$ cat config.mk
export PLATFORM = asap7
export DESIGN_NAME = rr_mux_arbiter
export DESIGN_NICKNAME = d
export VERILOG_FILES = /design/src/rtl/rr_mux_arbiter.sv
export SDC_FILE = /design/constraint.sdc
export NUM_CORES = 1
export LEC_CHECK = 0
export ABC_CLOCK_PERIOD_IN_PS = 440
export BUFFER_PORTS_ARGS = -buffer_cell BUFx4_ASAP7_75t_R
export CAP_MARGIN = 5
export CORE_UTILIZATION = 47
export CORNER = TC
export DETAILED_ROUTE_END_ITERATION = 16
export PLACE_DENSITY = 0.82
export SLEW_MARGIN = 5
export SYNTH_ARGS = -nofsm -noshare
export SYNTH_HDL_FRONTEND = slang
export SYNTH_SLANG_ARGS = --single-unit
$ cat constraint.sdc
# times in ps, capacitances in fF
create_clock -name clk -period 440 [get_ports clk]
set_clock_uncertainty 15 [all_clocks]
set_input_delay 44 -clock clk [delete_from_list [all_inputs] [get_ports clk]]
set_output_delay 44 -clock clk [all_outputs]
set_load 1 [all_outputs]
$ cat src/rtl/rr_mux_arbiter.sv
// Round-robin arbiter for an N:1 valid/ready mux. It drives a registered mux select
// and captures the winning word into a one-entry output register.
module rr_mux_arbiter #(
    parameter int N = 8,
    parameter int M = 3,
    parameter int W = 8
) (
    input  logic           clk,
    input  logic           rst_n,
    input  logic           en,
    input  logic [N-1:0]   req_valid,
    input  logic [N*W-1:0] req_data,
    output logic [N-1:0]   req_ready,
    output logic           out_valid,
    output logic [W-1:0]   out_data,
    output logic [M-1:0]   out_src,
    input  logic           out_ready,
    output logic [M-1:0]   sel,
    output logic           busy
);

    typedef enum logic {EMPTY = 1'b0, FULL = 1'b1} state_t;

    localparam logic [M:0]   N_EXT  = (M+1)'(N);
    localparam logic [M-1:0] LAST_I = M'(N-1);

    state_t         state_q, state_d;
    logic [M-1:0]   ptr_q, ptr_d;
    logic [W-1:0]   data_q, data_d;
    logic [M-1:0]   src_q, src_d;
    logic [M-1:0]   sel_q, sel_d;

    logic [W-1:0]   data_arr [N];
    logic [M-1:0]   win;
    logic [M:0]     idx;
    logic           found;
    logic           any_req;
    logic           load;

    genvar gi;
    generate
        for (gi = 0; gi < N; gi++) begin : g_slice
            assign data_arr[gi] = req_data[gi*W +: W];
        end
    endgenerate

    // Scan from ptr upward, wrapping at N (not 2**M), first valid index wins.
    always_comb begin
        found = 1'b0;
        win   = '0;
        idx   = '0;
        for (int k = 0; k < N; k++) begin
            idx = {1'b0, ptr_q} + (M+1)'(k);
            if (idx >= N_EXT) begin
                idx = idx - N_EXT;
            end
            if (!found && req_valid[idx[M-1:0]]) begin
                found = 1'b1;
                win   = idx[M-1:0];
            end
        end
    end

    assign any_req = en && (req_valid != '0);
    assign load    = any_req && ((state_q == EMPTY) || out_ready);

    always_comb begin
        req_ready = '0;
        if (load && rst_n) begin
            req_ready = {{(N-1){1'b0}}, 1'b1} << win;
        end
    end

    always_comb begin
        state_d = state_q;
        ptr_d   = ptr_q;
        data_d  = data_q;
        src_d   = src_q;
        sel_d   = sel_q;
        if (load) begin
            state_d = FULL;
            data_d  = data_arr[win];
            src_d   = win;
            sel_d   = win;
            ptr_d   = (win == LAST_I) ? '0 : win + M'(1);
        end else if (state_q == FULL && out_ready) begin
            state_d = EMPTY;
        end
    end

    always_ff @(posedge clk or negedge rst_n) begin
        if (!rst_n) begin
            state_q <= EMPTY;
            ptr_q   <= '0;
            data_q  <= '0;
            src_q   <= '0;
            sel_q   <= '0;
        end else begin
            state_q <= state_d;
            ptr_q   <= ptr_d;
            data_q  <= data_d;
            src_q   <= src_d;
            sel_q   <= sel_d;
        end
    end

    assign out_valid = (state_q == FULL);
    assign busy      = out_valid;
    assign out_data  = data_q;
    assign out_src   = src_q;
    assign sel       = sel_q;

endmodule

==> results of run 1 <==
[per-layer routing]
metal	GRT usage	share of wire	vias up	wire length (µm)
M1	-	-	1335	-
M2	0.220	0.33	1750	309
M3	0.209	0.46	259	430
M4	0.0202	0.11	95	99
M5	0.0596	0.11	0	99
M6	0	0	0	0
M7	0	0	-	0
[worst max-delay path, cell delays in order (launching register included)]
cell,delay (ps)
DFFASRHQNx1,64
BUFx10,34
BUFx6f,27
OA211x2,34
OR3x1,33
OA211x2,39
BUFx3,21
NAND2x1,11
NAND2x1,11
AND4x1,19
OR3x1,35
NOR2x1,26
AND3x1,33
BUFx4f,19
[cells by family after synthesis]
kind of cell	Yosys count
AO/OA/AOI/OAI	108
XOR/XNOR	8
buffers and inverters	52
flip-flops	15
other	1
AND/OR/NAND/NOR	108
[final cells by class]
| cell class | instances | share of cell area |
|---|---|---|
| Multi-Input combinational cell | 224 | 0.488 |
| Timing Repair Buffer | 154 | 0.318 |
| Sequential cell | 15 | 0.114 |
| Tap cell | 60 | 0.0352 |
| Inverter | 29 | 0.0258 |
| Tie cell | 15 | 0.0132 |
| Clock buffer | 4 | 0.00587 |
[sequential cells by signal (all words and copies together), names as in the netlist]
signal    count
busy          1
out_data      8
out_src       3
ptr_q         3
[worst max path at each step]
| stage | from | to | slack, ps | depth (start not counted) |
|---|---|---|---|---|
| after floorplan | ptr_q[0]$_DFFE_PN0P_ | out_data[0]$_DFFE_PN0P_ | -25 | 13 |
| after global placement | ptr_q[1]$_DFFE_PN0P_ | req_ready[1] | -20 | 13 |
| after detailed placement | ptr_q[1]$_DFFE_PN0P_ | req_ready[0] | -27 | 13 |
| after CTS | ptr_q[1]$_DFFE_PN0P_ | req_ready[4] | -73 | 13 |
| after global routing | ptr_q[1]$_DFFE_PN0P_ | req_ready[0] | -89 | 13 |
| final | ptr_q[1]$_DFFE_PN0P_ | req_ready[2] | -80 | 13 |
[what timing repair did]
| action | in CTS | in global routing |
|---|---|---|
| resized for setup | 7 | 4 |
| hold endpoints to repair | 15 | 0 |
| setup buffers | 3 | 1 |
| gates cloned | 0 | 0 |
| hold buffers | 1 | 0 |
| setup endpoints to repair | 18 | 20 |
| pin swaps | 2 | 2 |
[layout by cell type, fill, tap and decap left out, types with 7 or more instances in the layout]
cell,synthesis,layout
DFFASRHQNx1,15,15
BUFx4,0,94
BUFx3,4,43
OAI21x1,7,7
AO21x1,30,30
INVx1,28,28
OR3x1,12,12
AND2x2,47,45
TIEHIx1,1,15
OA211x2,19,19
AO222x2,8,8
AO221x1,10,10
OA22x2,8,8
AND3x1,10,10
OA21x2,17,17
NAND2x1,15,14
BUFx6f,2,9
[per-stage QoR]
stage | worst slack [ps] | utilization | std cells
finish | -79.8 | 0.733 | 501
global route | -89.2 | 0.733 | 501
CTS | -73.4 | 0.727 | 500
detailed placement | -27.1 | 0.716 | 492
global placement | -19.8 | 0.716 | 492
floorplan | -24.7 | - | 306
==> metrics.cfg, run 1 <==
[outcome]
status = complete, but fails checks
violations = negative setup slack

[grt]
overflow = 0
grt.total_usage = 0.104
grt_pass1_wl_mm = 1.49
grt_max_degree = 33
grt_pass1_vias = 3200

[timing]
hold_ws_ps = 12.8
setup_viol = 19
fin_ws_ps = -79.8
hold_violations = 0
drv_slew = 0
setup_tns_ps = -1017
relSlewSlack = 0.578
fin_crit_ps = 520
rsz0062_at_grt = yes
fin_crit_sh = 1.18
worst_slew_pin_slew_ps = 135
max_freq_ghz = 1.92

[drt]
drtIter0Drc = 106
wl_per_cell_um = 1.87
via_per_inst = 6.86
num_vias = 3439
drtAntennaViolNets = 0
drc = 0
wirelength_um = 939
dr.pass1.iters = 4

[clocking]
cts_tree = built
clock_latency_ps = 44
ctsLongestPathBuffers = 2
clockRootBuffer = BUFx2
clkSlewWorstSetupHoldPaths_ps = 29
htreeDepth = 1
cts_buffers = 3
cts.sinks = 15

[die]
core_um2 = 67.8
initial_core_util = 0.495
std_cell_rows = 30
die_w_um = 10.4
die-height_um = 10.4
io_pins = 100
dieArea_um2 = 109

[synth]
synthesis.instances = 292
syn_area_um2 = 33.5
ys_warn_count = 1
synth_xor_xnor_area_share = 0.0382
yosys_most_used_dff = DFFASRHQNx1
yosysSeqAreaShare = 0.169
yosys.area_share.simple = 0.300
postSynthAreaPerCell_um2 = 0.115
postSynth.asyncResetShare = 1.00
synth_area_leaders = DFFASRHQNx1 (17%), AND2x2 (12%), AO21x1 (7.8%), OA211x2 (6.6%), OA21x2 (5.2%)
synth_top_area_share = 0.169
synth_comb_area_leader = compound AO/OA/AOI/OAI gates
ys_types = 36
synth-compound-area-share = 0.378
synth_common_cells = AND2x2 (47), AO21x1 (30), INVx1 (28), OA211x2 (19), OA21x2 (17)
yosysTopAreaCell = DFFASRHQNx1
ys_seq_elements = 15
synth_fa_ha_area_frac = 0
synth.most_common_cell = AND2x2

[finish]
final_cell_area_um2 = 49.7
final_nets = 518
regArea_um2 = 5.69
drive_above_1_share = 0.624
areaGrowthSynthToFinish_pct = 48.1
nFillCells = 361
num_antenna_cells = 0
multiInputGateArea_um2 = 24.2

[placement]
dp_hpwl_um = 805
place_area_um2 = 48.5
place_congestion = 0.575
numPortBuffers = 99

[worst_hold_path]
hold_path.class = in -> reg
hp-start = out_ready
min_path_cells = 3
holdPathEnd = busy$_DFFE_PN0P_

[critical_path]
endpoint_kind = output port
cp.required_ps = 381
cp_max_fo = 32
startpoint_type = flop
r2r_slack_ps = -48
arrival_ps = 461
r2r-end = out_data[3]$_DFFE_PN0P_
crit_type = reg -> out
reg2reg_from = ptr_q[1]$_DFFE_PN0P_
reg2reg_depth = 13

[run]
drv_cap = 0

Power of run 1 is left out: the tool's default activity adds up to more than one toggle a clock period on the data nets, which glitch-free logic cannot reach.
==> run 2: changes to the inputs <==
SKIP_LAST_GASP = 1   (was not set)
==> run 2 against run 1 <==
Compared with the run above: the run still ends with negative setup slack unresolved; critical path depth unchanged; global-route usage about the same; utilization decreased by 0.75 points; non-clock buffer count decreased by 1; register-to-register slack improved by 2 ps; count of clock-buffer cells in the layout unchanged; worst setup slack got worse by 2.8 ps; sequential cell count unchanged; sequential share of layout area increased by 0.12 points; via count decreased by 0.84%.
==> metrics.cfg, run 2 (same netlist as run 1, synthesis figures left out) <==
[drt]
drtIter0Drc = 87  ; was 106
num_vias = 3410  ; was 3439
drtAntennaViolNets = 0  ; unchanged
via_per_inst = 6.82  ; was 6.86
drc = 0  ; unchanged
route.m4.wl_um = 92  ; was 99 µm
wirelength_um = 939  ; unchanged
top_layer_used = M5  ; unchanged
dr.pass1.iters = 4  ; unchanged
routed-wl-m3_um = 433  ; was 430 µm
wl_per_cell_um = 1.88  ; was 1.87 µm
wl_m2_um = 315  ; was 309 µm

[worst_hold_path]
hold_path.class = in -> reg  ; unchanged

[timing]
relSlewSlack = 0.579  ; was 0.578
fin_crit_ps = 523  ; was 520 ps
setup_viol = 19  ; unchanged
rsz0062_at_grt = yes  ; unchanged
hold_violations = 0  ; unchanged
fin_ws_ps = -82.5  ; was -79.8 ps
worst_slew_pin_slew_ps = 135  ; about the same
max_freq_ghz = 1.91  ; was 1.92 GHz
hold_ws_ps = 13.9  ; was 12.8 ps
drv_slew = 0  ; unchanged
fin_crit_sh = 1.19  ; was 1.18

[finish]
areaGrowthSynthToFinish_pct = 46.5  ; was 48.1%
final_nets = 517  ; was 518
num_antenna_cells = 0  ; unchanged
finalNonFillerCells = 500  ; was 501
final_common_cell = BUFx4  ; unchanged
drive_above_1_share = 0.620  ; was 0.624
largest_reg_flops = 8  ; unchanged
final_cell_mix = BUFx4 (99), AND2x2 (46), BUFx3 (44)  ; was BUFx4 (94), AND2x2 (45), BUFx3 (43)

[critical_path]
cp_max_fo = 32  ; unchanged
cp.required_ps = 381  ; about the same
arrival_ps = 464  ; was 461 ps
endpoint_kind = output port  ; unchanged
path_cells = BUFx10 -> BUFx3 -> OA211x2 -> OR3x1 -> OA211x2 -> BUFx3 -> NAND2x1 -> NAND2x1 -> AND4x1 -> OR3x1 -> NOR2x1 -> AND3x1 -> BUFx4  ; was BUFx10 -> BUFx6f -> OA211x2 -> OR3x1 -> OA211x2 -> BUFx3 -> NAND2x1 -> NAND2x1 -> AND4x1 -> OR3x1 -> NOR2x1 -> AND3x1 -> BUFx4f
startpoint_type = flop  ; unchanged
crit_type = reg -> out  ; unchanged
crit_path_max_incr_delay_ps = 64  ; about the same
slowest_stage = DFFASRHQNx1  ; unchanged

[placement]
place_ws_ps = -27.1  ; unchanged
dp.cells = 492  ; unchanged
dp_hpwl_um = 805  ; unchanged
place_congestion = 0.575  ; unchanged
numPortBuffers = 99  ; unchanged

[clocking]
cts.sinks = 15  ; unchanged
clockRootBuffer = BUFx2  ; unchanged
cts_tree = built  ; unchanged
clock_latency_ps = 44  ; about the same
ctsLongestPathBuffers = 2  ; unchanged
cts_buffers = 3  ; unchanged
htreeDepth = 1  ; unchanged
clkSlewWorstSetupHoldPaths_ps = 27  ; was 29 ps

[grt]
overflow = 0  ; unchanged
grt_pass1_vias = 3197  ; was 3200
grt_pass1_wl_mm = 1.49  ; about the same
grt_max_degree = 33  ; unchanged
grt.total_usage = 0.104  ; about the same

[die]
core_um2 = 67.8  ; unchanged
dieArea_um2 = 109  ; unchanged
std_cell_rows = 30  ; unchanged
die-height_um = 10.4  ; unchanged
initial_core_util = 0.495  ; unchanged
die_w_um = 10.4  ; unchanged
io_pins = 100  ; unchanged

[run]
drv_cap = 0  ; unchanged

[outcome]
violations = negative setup slack  ; unchanged
status = complete, but fails checks  ; unchanged

run 2: changes by cell type in the layout (fill, tap and decap cells not counted):
cell     previous run  this run
NAND2x1            14        15
BUFx4              94        99
BUFx3              43        44
BUFx6f              9         8
BUFx4f              5         0
NAND2x2             4         3
AND2x4              2         1
AND2x2             45        46
BUFx12f             1         0
run 2: what timing repair did:
item,4_1_cts,5_1_grt
resized for setup,0,0
cloned,0,0
hold buffers,1,0
setup endpoints to repair,18,20
endpoints found under the hold margin,15,0
pin swaps,2,0
setup buffers,3,0
run 2: cell type report:
cell class	instances	area, µm²
Multi-Input combinational cell	224	24.1
Fill cell	370	18.6
Timing Repair Buffer	153	15.4
Sequential cell	15	5.69
Tap cell	60	1.75
Inverter	29	1.28
Tie cell	15	0.656
Clock buffer	4	0.292
run 2: worst paths after layout:
path	from	end	slack [ps]	cells past startpoint
worst max-delay path	ptr_q[1]$_DFFE_PN0P_	req_ready[0]	-83	13
worst min-delay path	out_ready	busy$_DFFE_PN0P_	14	3
worst max register to register	ptr_q[1]$_DFFE_PN0P_	out_data[3]$_DFFE_PN0P_	-46	13
worst min register to register	out_src[2]$_DFFE_PN0P_	out_src[2]$_DFFE_PN0P_	44	1
max in group asynchronous	rst_n	out_data[3]$_DFFE_PN0P_	369	2
min in group asynchronous	rst_n	out_src[0]$_DFFE_PN0P_	16	2
run 2: through the flow:
step                      utilization  cell area (µm²)  TNS (ps)
after global routing            0.725             49.2     -1243
after floorplan                     -             34.3      -362
after detailed placement        0.716             48.5      -410
final                           0.725             49.2     -1014
after global placement          0.716             48.5      -303
after CTS                       0.725             49.2      -920
run 2: worst max-delay path: cells and delay by family, from the launching register on:
| family | cells | cell delay (ps) |
|---|---|---|
| flops | 1 | 64 |
| simple gates | 7 | 167 |
| buf+inv | 4 | 108 |
| compound gates | 2 | 73 |
run 2: layer usage:
metal  global-route usage  vias to the layer above
M1                      -                     1333
M2                  0.219                     1742
M3                  0.208                      242
M4                 0.0209                       93
M5                 0.0596                        0
M6                      0                        0
M7                      0                        -
Power of run 2 is left out for the same reason.
